[src/rtl/sync_register_file_if.sv]
// Bus bundle for sync_register_file: chip select, clear, write port, two read ports.
// Parity pins exist only when REGFILE_PARITY_EN is defined.
interface sync_register_file_if #(
    parameter int WIDTH = 8,
    parameter int DEPTH = 5
);
    logic             cs_ni;
    logic             clear_i;
    logic             busy_o;
    logic             we_i;
    logic [DEPTH-1:0] waddr_i;
    logic [WIDTH-1:0] wdata_i;
    logic             re_a_i;
    logic [DEPTH-1:0] raddr_a_i;
    logic [WIDTH-1:0] rdata_a_o;
    logic             rvalid_a_o;
    logic             re_b_i;
    logic [DEPTH-1:0] raddr_b_i;
    logic [WIDTH-1:0] rdata_b_o;
    logic             rvalid_b_o;
`ifdef REGFILE_PARITY_EN
    logic             perr_inj_i;
    logic             perr_a_o;
    logic             perr_b_o;
`endif

    modport master (
`ifdef REGFILE_PARITY_EN
        output perr_inj_i,
        input  perr_a_o, perr_b_o,
`endif
        output cs_ni, clear_i, we_i, waddr_i, wdata_i,
        output re_a_i, raddr_a_i, re_b_i, raddr_b_i,
        input  busy_o, rdata_a_o, rvalid_a_o, rdata_b_o, rvalid_b_o
    );

    modport slave (
`ifdef REGFILE_PARITY_EN
        input  perr_inj_i,
        output perr_a_o, perr_b_o,
`endif
        input  cs_ni, clear_i, we_i, waddr_i, wdata_i,
        input  re_a_i, raddr_a_i, re_b_i, raddr_b_i,
        output busy_o, rdata_a_o, rvalid_a_o, rdata_b_o, rvalid_b_o
    );
endinterface

[src/rtl/sync_register_file.sv]
// 1-write / 2-read synchronous register file with a built-in clear sweep.
// Define REGFILE_PARITY_EN to store and check an even-parity bit per entry.
module sync_register_file #(
    parameter int               WIDTH       = 8,
    parameter int               DEPTH       = 5,
    parameter logic [WIDTH-1:0] CLEAR_VALUE = '0
) (
    input logic                 clk_i,
    input logic                 rst_i,
    sync_register_file_if.slave bus
);
`ifdef REGFILE_PARITY_EN
    localparam int MW = WIDTH + 1;
`else
    localparam int MW = WIDTH;
`endif
    localparam int N = 2 ** DEPTH;

    typedef enum logic {ST_CLEAR, ST_IDLE} state_e;

    state_e           state_q, state_d;
    logic [DEPTH-1:0] cnt_q, cnt_d;
    logic [WIDTH-1:0] rdata_a_q, rdata_a_d;
    logic [WIDTH-1:0] rdata_b_q, rdata_b_d;
    logic             rvalid_a_q, rvalid_a_d;
    logic             rvalid_b_q, rvalid_b_d;
    logic             perr_a_q, perr_a_d;
    logic             perr_b_q, perr_b_d;

    logic [MW-1:0]    mem [N];
    logic             mem_we;
    logic [DEPTH-1:0] mem_waddr;
    logic [MW-1:0]    mem_wdata;

    logic             idle, wr_acc, rd_a_acc, rd_b_acc;
    logic [MW-1:0]    wword, cword, word_a, word_b;

    always_comb begin
        idle     = (state_q == ST_IDLE);
        wr_acc   = idle && !bus.cs_ni && bus.we_i;
        rd_a_acc = idle && !bus.cs_ni && bus.re_a_i;
        rd_b_acc = idle && !bus.cs_ni && bus.re_b_i;
`ifdef REGFILE_PARITY_EN
        wword = {(^bus.wdata_i) ^ bus.perr_inj_i, bus.wdata_i};
        cword = {^CLEAR_VALUE, CLEAR_VALUE};
`else
        wword = bus.wdata_i;
        cword = CLEAR_VALUE;
`endif

        state_d   = state_q;
        cnt_d     = cnt_q;
        mem_we    = 1'b0;
        mem_waddr = bus.waddr_i;
        mem_wdata = wword;
        unique case (state_q)
            ST_CLEAR: begin
                mem_we    = 1'b1;
                mem_waddr = cnt_q;
                mem_wdata = cword;
                cnt_d     = cnt_q + 1'b1;
                if (&cnt_q) state_d = ST_IDLE;
            end
            ST_IDLE: begin
                mem_we = wr_acc;
                if (bus.clear_i && !bus.cs_ni) begin
                    state_d = ST_CLEAR;
                    cnt_d   = '0;
                end
            end
        endcase

        // write-first: a same-cycle write to the read address is forwarded
        word_a = (wr_acc && bus.waddr_i == bus.raddr_a_i)
               ? wword : mem[bus.raddr_a_i];
        word_b = (wr_acc && bus.waddr_i == bus.raddr_b_i)
               ? wword : mem[bus.raddr_b_i];

        rdata_a_d  = rd_a_acc ? word_a[WIDTH-1:0] : rdata_a_q;
        rdata_b_d  = rd_b_acc ? word_b[WIDTH-1:0] : rdata_b_q;
        rvalid_a_d = rd_a_acc;
        rvalid_b_d = rd_b_acc;
        perr_a_d   = rd_a_acc && (^word_a) && (MW > WIDTH);
        perr_b_d   = rd_b_acc && (^word_b) && (MW > WIDTH);
    end

    always_ff @(posedge clk_i or posedge rst_i) begin
        if (rst_i) begin
            state_q    <= ST_CLEAR;
            cnt_q      <= '0;
            rdata_a_q  <= '0;
            rdata_b_q  <= '0;
            rvalid_a_q <= 1'b0;
            rvalid_b_q <= 1'b0;
            perr_a_q   <= 1'b0;
            perr_b_q   <= 1'b0;
        end else begin
            state_q    <= state_d;
            cnt_q      <= cnt_d;
            rdata_a_q  <= rdata_a_d;
            rdata_b_q  <= rdata_b_d;
            rvalid_a_q <= rvalid_a_d;
            rvalid_b_q <= rvalid_b_d;
            perr_a_q   <= perr_a_d;
            perr_b_q   <= perr_b_d;
        end
    end

    // array has no reset so it stays RAM-inferable
    always_ff @(posedge clk_i) begin
        if (mem_we) mem[mem_waddr] <= mem_wdata;
    end

    assign bus.busy_o     = (state_q == ST_CLEAR);
    assign bus.rdata_a_o  = rdata_a_q;
    assign bus.rdata_b_o  = rdata_b_q;
    assign bus.rvalid_a_o = rvalid_a_q;
    assign bus.rvalid_b_o = rvalid_b_q;
`ifdef REGFILE_PARITY_EN
    assign bus.perr_a_o   = perr_a_q;
    assign bus.perr_b_o   = perr_b_q;
`else
    logic unused_perr;
    assign unused_perr = perr_a_q ^ perr_b_q;
`endif
endmodule

[src/flat_wrapper.sv]
// flat-port wrapper written by rule: the top's interface ports become plain ports
module sync_register_file_flat 
#(
    parameter int               WIDTH       = 8,
    parameter int               DEPTH       = 5,
    parameter logic [WIDTH-1:0] CLEAR_VALUE = '0
)
  (clk_i, rst_i, bus_cs_ni, bus_clear_i, bus_we_i, bus_waddr_i, bus_wdata_i, bus_re_a_i, bus_raddr_a_i, bus_re_b_i, bus_raddr_b_i, bus_busy_o, bus_rdata_a_o, bus_rvalid_a_o, bus_rdata_b_o, bus_rvalid_b_o);
  sync_register_file_if #(.WIDTH(WIDTH), .DEPTH(DEPTH)) bus_i ();
  input logic clk_i;
  input logic rst_i;
  input wire logic [$bits(bus_i.cs_ni)-1:0] bus_cs_ni;
  input wire logic [$bits(bus_i.clear_i)-1:0] bus_clear_i;
  input wire logic [$bits(bus_i.we_i)-1:0] bus_we_i;
  input wire logic [$bits(bus_i.waddr_i)-1:0] bus_waddr_i;
  input wire logic [$bits(bus_i.wdata_i)-1:0] bus_wdata_i;
  input wire logic [$bits(bus_i.re_a_i)-1:0] bus_re_a_i;
  input wire logic [$bits(bus_i.raddr_a_i)-1:0] bus_raddr_a_i;
  input wire logic [$bits(bus_i.re_b_i)-1:0] bus_re_b_i;
  input wire logic [$bits(bus_i.raddr_b_i)-1:0] bus_raddr_b_i;
  output wire logic [$bits(bus_i.busy_o)-1:0] bus_busy_o;
  output wire logic [$bits(bus_i.rdata_a_o)-1:0] bus_rdata_a_o;
  output wire logic [$bits(bus_i.rvalid_a_o)-1:0] bus_rvalid_a_o;
  output wire logic [$bits(bus_i.rdata_b_o)-1:0] bus_rdata_b_o;
  output wire logic [$bits(bus_i.rvalid_b_o)-1:0] bus_rvalid_b_o;
  assign bus_i.cs_ni = bus_cs_ni;
  assign bus_i.clear_i = bus_clear_i;
  assign bus_i.we_i = bus_we_i;
  assign bus_i.waddr_i = bus_waddr_i;
  assign bus_i.wdata_i = bus_wdata_i;
  assign bus_i.re_a_i = bus_re_a_i;
  assign bus_i.raddr_a_i = bus_raddr_a_i;
  assign bus_i.re_b_i = bus_re_b_i;
  assign bus_i.raddr_b_i = bus_raddr_b_i;
  assign bus_busy_o = bus_i.busy_o;
  assign bus_rdata_a_o = bus_i.rdata_a_o;
  assign bus_rvalid_a_o = bus_i.rvalid_a_o;
  assign bus_rdata_b_o = bus_i.rdata_b_o;
  assign bus_rvalid_b_o = bus_i.rvalid_b_o;
  sync_register_file #(.WIDTH(WIDTH), .DEPTH(DEPTH), .CLEAR_VALUE(CLEAR_VALUE)) u_core (.clk_i(clk_i), .rst_i(rst_i), .bus(bus_i));
endmodule
[config.mk]
export PLATFORM = asap7
export DESIGN_NAME = sync_register_file_flat
export DESIGN_NICKNAME = d
export VERILOG_FILES = /design/src/rtl/sync_register_file_if.sv /design/src/rtl/sync_register_file.sv /design/src/flat_wrapper.sv
export SDC_FILE = /design/constraint.sdc
export NUM_CORES = 1
export LEC_CHECK = 0
export ABC_AREA = 1
export BUFFER_PORTS_ARGS = -buffer_cell BUFx3_ASAP7_75t_R
export CORE_ASPECT_RATIO = 1.25
export CORE_MARGIN = 1
export CORE_UTILIZATION = 55
export CORNER = BC
export CTS_CLUSTER_SIZE = 24
export DETAILED_ROUTE_END_ITERATION = 8
export PLACE_DENSITY = 0.74
export SLEW_MARGIN = 10
export SYNTH_ARGS = -nofsm -noshare
export SYNTH_HDL_FRONTEND = slang
export SYNTH_SLANG_ARGS = --single-unit
export TNS_END_PERCENT = 50
[constraint.sdc]
# times in ps, capacitances in fF
create_clock -name clk_i -period 460 [get_ports clk_i]
set_clock_uncertainty 5 [all_clocks]
set_input_delay 23 -clock clk_i [delete_from_list [all_inputs] [get_ports clk_i]]
set_output_delay 23 -clock clk_i [all_outputs]
set_load 1 [all_outputs]
==> flow_summary.toml, run 1 <==
[floorplan]
pin_count = 49
std_cell_rows = 91
dieArea_sq_um = 585
die_w_um = 21.8
die_h_um = 26.8
core_region_area_sq_um = 486
initial_core_util_pct = 55.7

[pwr]
swShare_pct = 39.7
clkPwrFrac_pct = 15.5
ir_drop_mv = 5.36
intPower_w = 0.00287
p_comb_share_pct = 44.4
seqPwrFrac_pct = 40.1
power_switching_w = 0.00189
powerDensity_nw_per_um2 = 17200
power.leakage_nw = 160

[clocking]
cts_resized = 0
clock_latency_ps = 67
clk_pin_slew_ps = 17
root_buffer = "BUFx8"
htree_num_levels = 1
cts.sinks = 280
tritoncts = "done"
cts_max_path_buffers = 3
postCtsSetupBuffers = 0
cts_buffers = 16

[worst_setup_path]
ff2ff_path_depth = 7
critPathBufInv = 1
path_cells = "NAND2x1 -> OAI21x1 -> INVx2 -> AND3x1 -> NAND2x2 -> NAND2x1 -> OA21x2"
end_kind = "flop"
slowest_stage = "DFFASRHQNx1"
crit_family = "simple AND/OR/NAND/NOR gates"
slowest_delay_ps = 76
critPathMostFrequentCell = "NAND2x1"
worstPathRequired_ps = 510
cp.depth = 7
crit_type = "flop to flop"
path_max_fanout = 16
cp-start-kind = "flop"
arrival_ps = 375

[run_status]
status = "finished, final reports clean"

[layout]
seq_area_sq_um = 83.7
multiInputGateArea_sq_um = 159
final_common_cell = "NOR2x1"
num-nets-final = 2274
n_antenna_cell = 0
final_cell_mix = "NOR2x1 (329), NAND2x1 (279), AO21x1 (266), DFFHQNx1 (256), INVx1 (235)"
area_growth_pct = 2.24
post_route_cells_drive_above_1_share_pct = 17.7
fillers = 2576
design_area_sq_um = 277

[logic_synthesis]
syn_area_per_cell_sq_um = 0.120
syn_area_sq_um = 270
yosysWarnings = 1
synth_top_area_share_pct = 27.6
ys_async_sr_fraction_pct = 8.57
yosys_most_used_dff = "DFFHQNx1"
synth_area_leaders = "DFFHQNx1 (28%), NOR2x1 (11%), AOI21x1 (9.1%)"
ys_seq_elements = 280
synthCells = 2263
seq_area_frac_synth_pct = 31.0
synth_top_area_cell = "DFFHQNx1"
yosysUniqueCellTypes = 35

[routing]
drt-total-wl_um = 6690
via_per_inst = 8.05
ant_nets = 0
detail_route.iter0.violations = 341
route.vias.total = 19619
drc_errors = 0
wl_per_cell_um = 2.75
firstDrtPassIters = 4

[min_path]
hp-class = "input pin to flop"
holdPathStages = 3

[sta]
hold_violations = 0
setup_tns_ps = 0
slew_headroom_pct = 35.2
maxSlewViolCount = 0
fin_crit_ps = 324
setup_violations = 0
tightest_slew_ps = 207
fmax_mhz = 3080
finalCritPeriodShare_pct = 70.5
rsz0062_at_grt = "no"

[placement]
hpwl_um = 4320
placed_area_sq_um = 268
gp_congestion = 0.591
port_buffers = 48

[global_route]
grt_max_degree = 52
grt_pass1_wl_um = 9960
grt_util_all_layers_pct = 13.5
grt_pass1_vias = 17404
grt-ovfl-total = 0

[job]
maxCapViolCount = 0
==> per-stage QoR <==
stage                     hold slack [ps]  setup WS [ps]  util (%)  cells  total power, W
after global routing                 2.13            128      56.9   2436         0.00487
after CTS                            1.51            141      56.9   2436         0.00474
after detailed placement             41.0            141      55.1   2379         0.00401
after global placement               40.5            140      55.1   2379         0.00399
after floorplan                      25.1            228         -   2286         0.00385
final                                3.83            136      56.9   2436         0.00476
==> final timing paths <==
check                             startpoint  slack (ps)                      end
min                           bus_wdata_i[5]           4        u_core.mem[19][5]
max in group asynchronous              rst_i         407          u_core.cnt_q[1]
min in group asynchronous              rst_i          10  u_core.bus.rdata_a_o[6]
max reg2reg                      u_core.idle         136        u_core.mem[15][5]
min reg2reg                u_core.mem[28][4]          43        u_core.mem[28][4]
max                              u_core.idle         136        u_core.mem[15][5]
==> logic make-up after synthesis <==
kind of cell	count (synthesis)	synth area share [%]
AO/OA/AOI/OAI	876	34.7
XOR/XNOR	7	0.415
buffers and inverters	411	10.1
flip-flops	280	31.0
other	1	0.0162
AND/OR/NAND/NOR	688	23.8
==> registers in the layout, summed over array words and instances (netlist names) <==
| signal | cells |
|---|---|
| u_core.idle | 1 |
| u_core.cnt_q | 5 |
| u_core.bus.rvalid_a_o | 1 |
| u_core.bus.rdata_a_o | 8 |
| u_core.bus.rdata_b_o | 8 |
| u_core.bus.rvalid_b_o | 1 |
| u_core.mem | 256 |
==> power by group through the flow <==
stage | sequential, W | clock, W | combinational (W)
6_report | 0.00191 | 0.000738 | 0.00211
5_1_grt | 0.00193 | 0.000759 | 0.00219
4_1_cts | 0.00191 | 0.000736 | 0.00210
3_5_place_dp | 0.00194 | 0 | 0.00207
3_3_place_gp | 0.00194 | 0 | 0.00205
2_1_floorplan | 0.00191 | 0 | 0.00194
==> worst min-delay path, stage by stage <==
cell and delay (ps):
BUFx3 9, AND2x2 31, OA21x2 24
==> final cells by class <==
cell class | count | area share [%]
Multi-Input combinational cell | 1571 | 57.6
Sequential cell | 280 | 30.3
Inverter | 243 | 3.95
Timing Repair Buffer | 108 | 3.42
Clock buffer | 25 | 2.38
Tap cell | 182 | 1.92
Tie cell | 24 | 0.380
Clock inverter | 3 | 0.0580
==> routing by layer <==
layer	up-vias	GRT usage, %	wire length (um)
M1	7266	-	-
M2	10932	30.3	2210
M3	1282	30.3	3570
M4	133	2.05	727
M5	4	2.58	174
M6	2	0	2
M7	-	0	0
==> repair_timing <==
| item | CTS | global route |
|---|---|---|
| hold buffers | 29 | 0 |
| hold endpoints to repair | 76 | 0 |
| endpoints found under the setup margin | 0 | 0 |
==> synth_stat cells, types with 5 or more instances <==
cell type / number
NAND2x2: 32
NAND3x1: 12
BUFx6f: 21
BUFx2: 117
AO21x2: 19
AND2x2: 14
BUFx12f: 11
AO21x1: 266
BUFx3: 10
INVx1: 236
NAND2x1: 279
DFFHQNx1: 256
OAI21x1: 176
NOR2x1: 329
AND3x1: 5
AOI21x1: 211
OA21x2: 166
AND3x4: 8
AOI211x1: 35
DFFASRHQNx1: 24
XOR2x2: 7
Power figures use the tool's default switching activity.
==> run 2: changes to the inputs <==
PLACE_DENSITY = 0.77   (was 0.74)
clock period = 290 ps   (was 460 ps; I/O delays follow)
==> run 2 against run 1 <==
Net effect:
- sequential power rose by 59%
- setup slack worse by 130 ps
- first-iteration DRC count fell by 2.1%
- fmax rose by 15%
- critical path type unchanged
- critical endpoint is now u_core.bus.rdata_b_o[5]
- largest power group unchanged
==> flow_summary.toml, run 2 (synthesis results as in run 1) <==
[layout]
n_antenna_cell = 0
stdcell_count = 2472
area_growth_pct = 3.59
final_util_pct = 57.7
final_cell_mix = "NOR2x1 (329), NAND2x1 (279), AO21x1 (266), DFFHQNx1 (256), INVx1 (233)"
top_register = "u_core.mem"
post_route_cells_drive_above_1_share_pct = 19.0
final_common_cell = "NOR2x1"
fillers = 2498
num-nets-final = 2310
largest_reg_flops = 256

[worst_setup_path]
r2r-end = "u_core.bus.rdata_b_o[5]"
critPathBufInv = 3
cp.depth = 10
worstPathRequired_ps = 337
end_kind = "flop"
crit_type = "flop to flop"
slowest_delay_ps = 61
arrival_ps = 330
slowest_stage = "DFFASRHQNx1"
r2r-start = "u_core.idle"
ff2ff_path_depth = 10
path_max_fanout = 14
r2r_slack_ps = 7
path_cells = "BUFx3 -> INVx5 -> AND2x2 -> NOR2x2 -> XOR2x2 -> NAND2x1 -> NOR2x1 -> AOI21x1 -> OAI21x1 -> BUFx2"
crit_family = "simple AND/OR/NAND/NOR gates"
cp-start-kind = "flop"

[sta]
slew_headroom_pct = 33.3
tightest_slew_ps = 213
setup_tns_ps = 0
hold_violations = 0
setup_violations = 0
rsz0062_at_grt = "no"
holdWs_ps = 2.20
fin_crit_ps = 283
finalCritPeriodShare_pct = 97.5
fmax_mhz = 3540
maxSlewViolCount = 0

[clocking]
tritoncts = "done"
cts_hold_buf = 37
htree_num_levels = 1
clock_latency_ps = 66
cts.sinks = 280
cts_buffers = 16
cts_resized = 0
root_buffer = "BUFx8"
cts_max_path_buffers = 3
clk_pin_slew_ps = 16
postCtsSetupBuffers = 0

[pwr]
power_switching_w = 0.00300
p_comb_share_pct = 45.0
finalPower_w = 0.00756
power.leakage_nw = 164
swShare_pct = 39.7
intPower_w = 0.00455
clkPwrFrac_pct = 14.9
ir_drop_mv = 8.96
powerDensity_nw_per_um2 = 27000
seqPwrFrac_pct = 40.1

[routing]
drt-total-wl_um = 6650
via_per_inst = 7.89
ant_nets = 0
route.vias.total = 19507
detail_route.iter0.violations = 334
drc_errors = 0
firstDrtPassIters = 4
wl_per_cell_um = 2.69

[global_route]
grt_pass1_vias = 17976
grt_util_all_layers_pct = 13.5
grt-ovfl-total = 0
grt_max_degree = 64
grt_pass1_wl_um = 9980

[placement]
hpwl_um = 4380
port_buffers = 48
gp_congestion = 0.589
dp.cells = 2407

[floorplan]
dieArea_sq_um = 585
std_cell_rows = 91
initial_core_util_pct = 55.7
pin_count = 49
die_h_um = 26.8
core_region_area_sq_um = 486
die_w_um = 21.8

[run_status]
status = "finished, final reports clean"

[min_path]
hp-class = "input pin to asynchronous set/reset pin"

[job]
maxCapViolCount = 0
run 2: cell types whose count changed in the layout (fill, tap and decap cells not counted), sizes merged:
| cell | change |
|---|---|
| BUF | +36 |
run 2: final cells by class:
class	count	area [sq um]	area share (%)
well taps	182	5.31	1.89
tie cells	24	1.05	0.375
inverters	243	10.9	3.90
flip-flops and latches	280	83.7	29.9
clock inverters	3	0.204	0.0729
clock buffers	25	6.17	2.20
multi-input cells	1571	159	56.9
repair buffers	144	13.5	4.81
run 2: through the flow:
stage | area [sq um] | setup slack [ps]
floorplan | 271 | 58.1
global placement | 271 | 21.9
detailed placement | 271 | 18.7
CTS | 280 | 11.0
global route | 280 | 3.12
finish | 280 | 7.20
run 2: worst max path at each step:
stage,from,endpoint,slack (ps)
2_1_floorplan,u_core.idle,u_core.mem[21][0],58
3_3_place_gp,u_core.idle,u_core.mem[15][5],22
3_5_place_dp,u_core.idle,u_core.mem[15][5],19
4_1_cts,u_core.idle,u_core.bus.rdata_b_o[7],11
5_1_grt,u_core.idle,u_core.bus.rdata_b_o[7],3
6_report,u_core.idle,u_core.bus.rdata_b_o[5],7
run 2: power groups by stage:
stage | Clock, W | Combinational (W) | Sequential (W)
final | 0.00113 | 0.00340 | 0.00303
after detailed placement | 0 | 0.00333 | 0.00308
after global routing | 0.00116 | 0.00353 | 0.00306
after CTS | 0.00113 | 0.00338 | 0.00303
after floorplan | 0 | 0.00308 | 0.00303
after global placement | 0 | 0.00329 | 0.00307
run 2: tightest hold or removal path: stages:
cell   delay, ps
BUFx2         11
BUFx3         11
BUFx2         12
INVx1         58
run 2: metal layers:
layer,vias to the layer above,routed length (um),GRT usage (%)
M1,7338,-,-
M2,10760,2040,28.3
M3,1248,3630,30.9
M4,157,727,2.09
M5,2,249,3.56
M6,2,0,0
M7,-,1,0
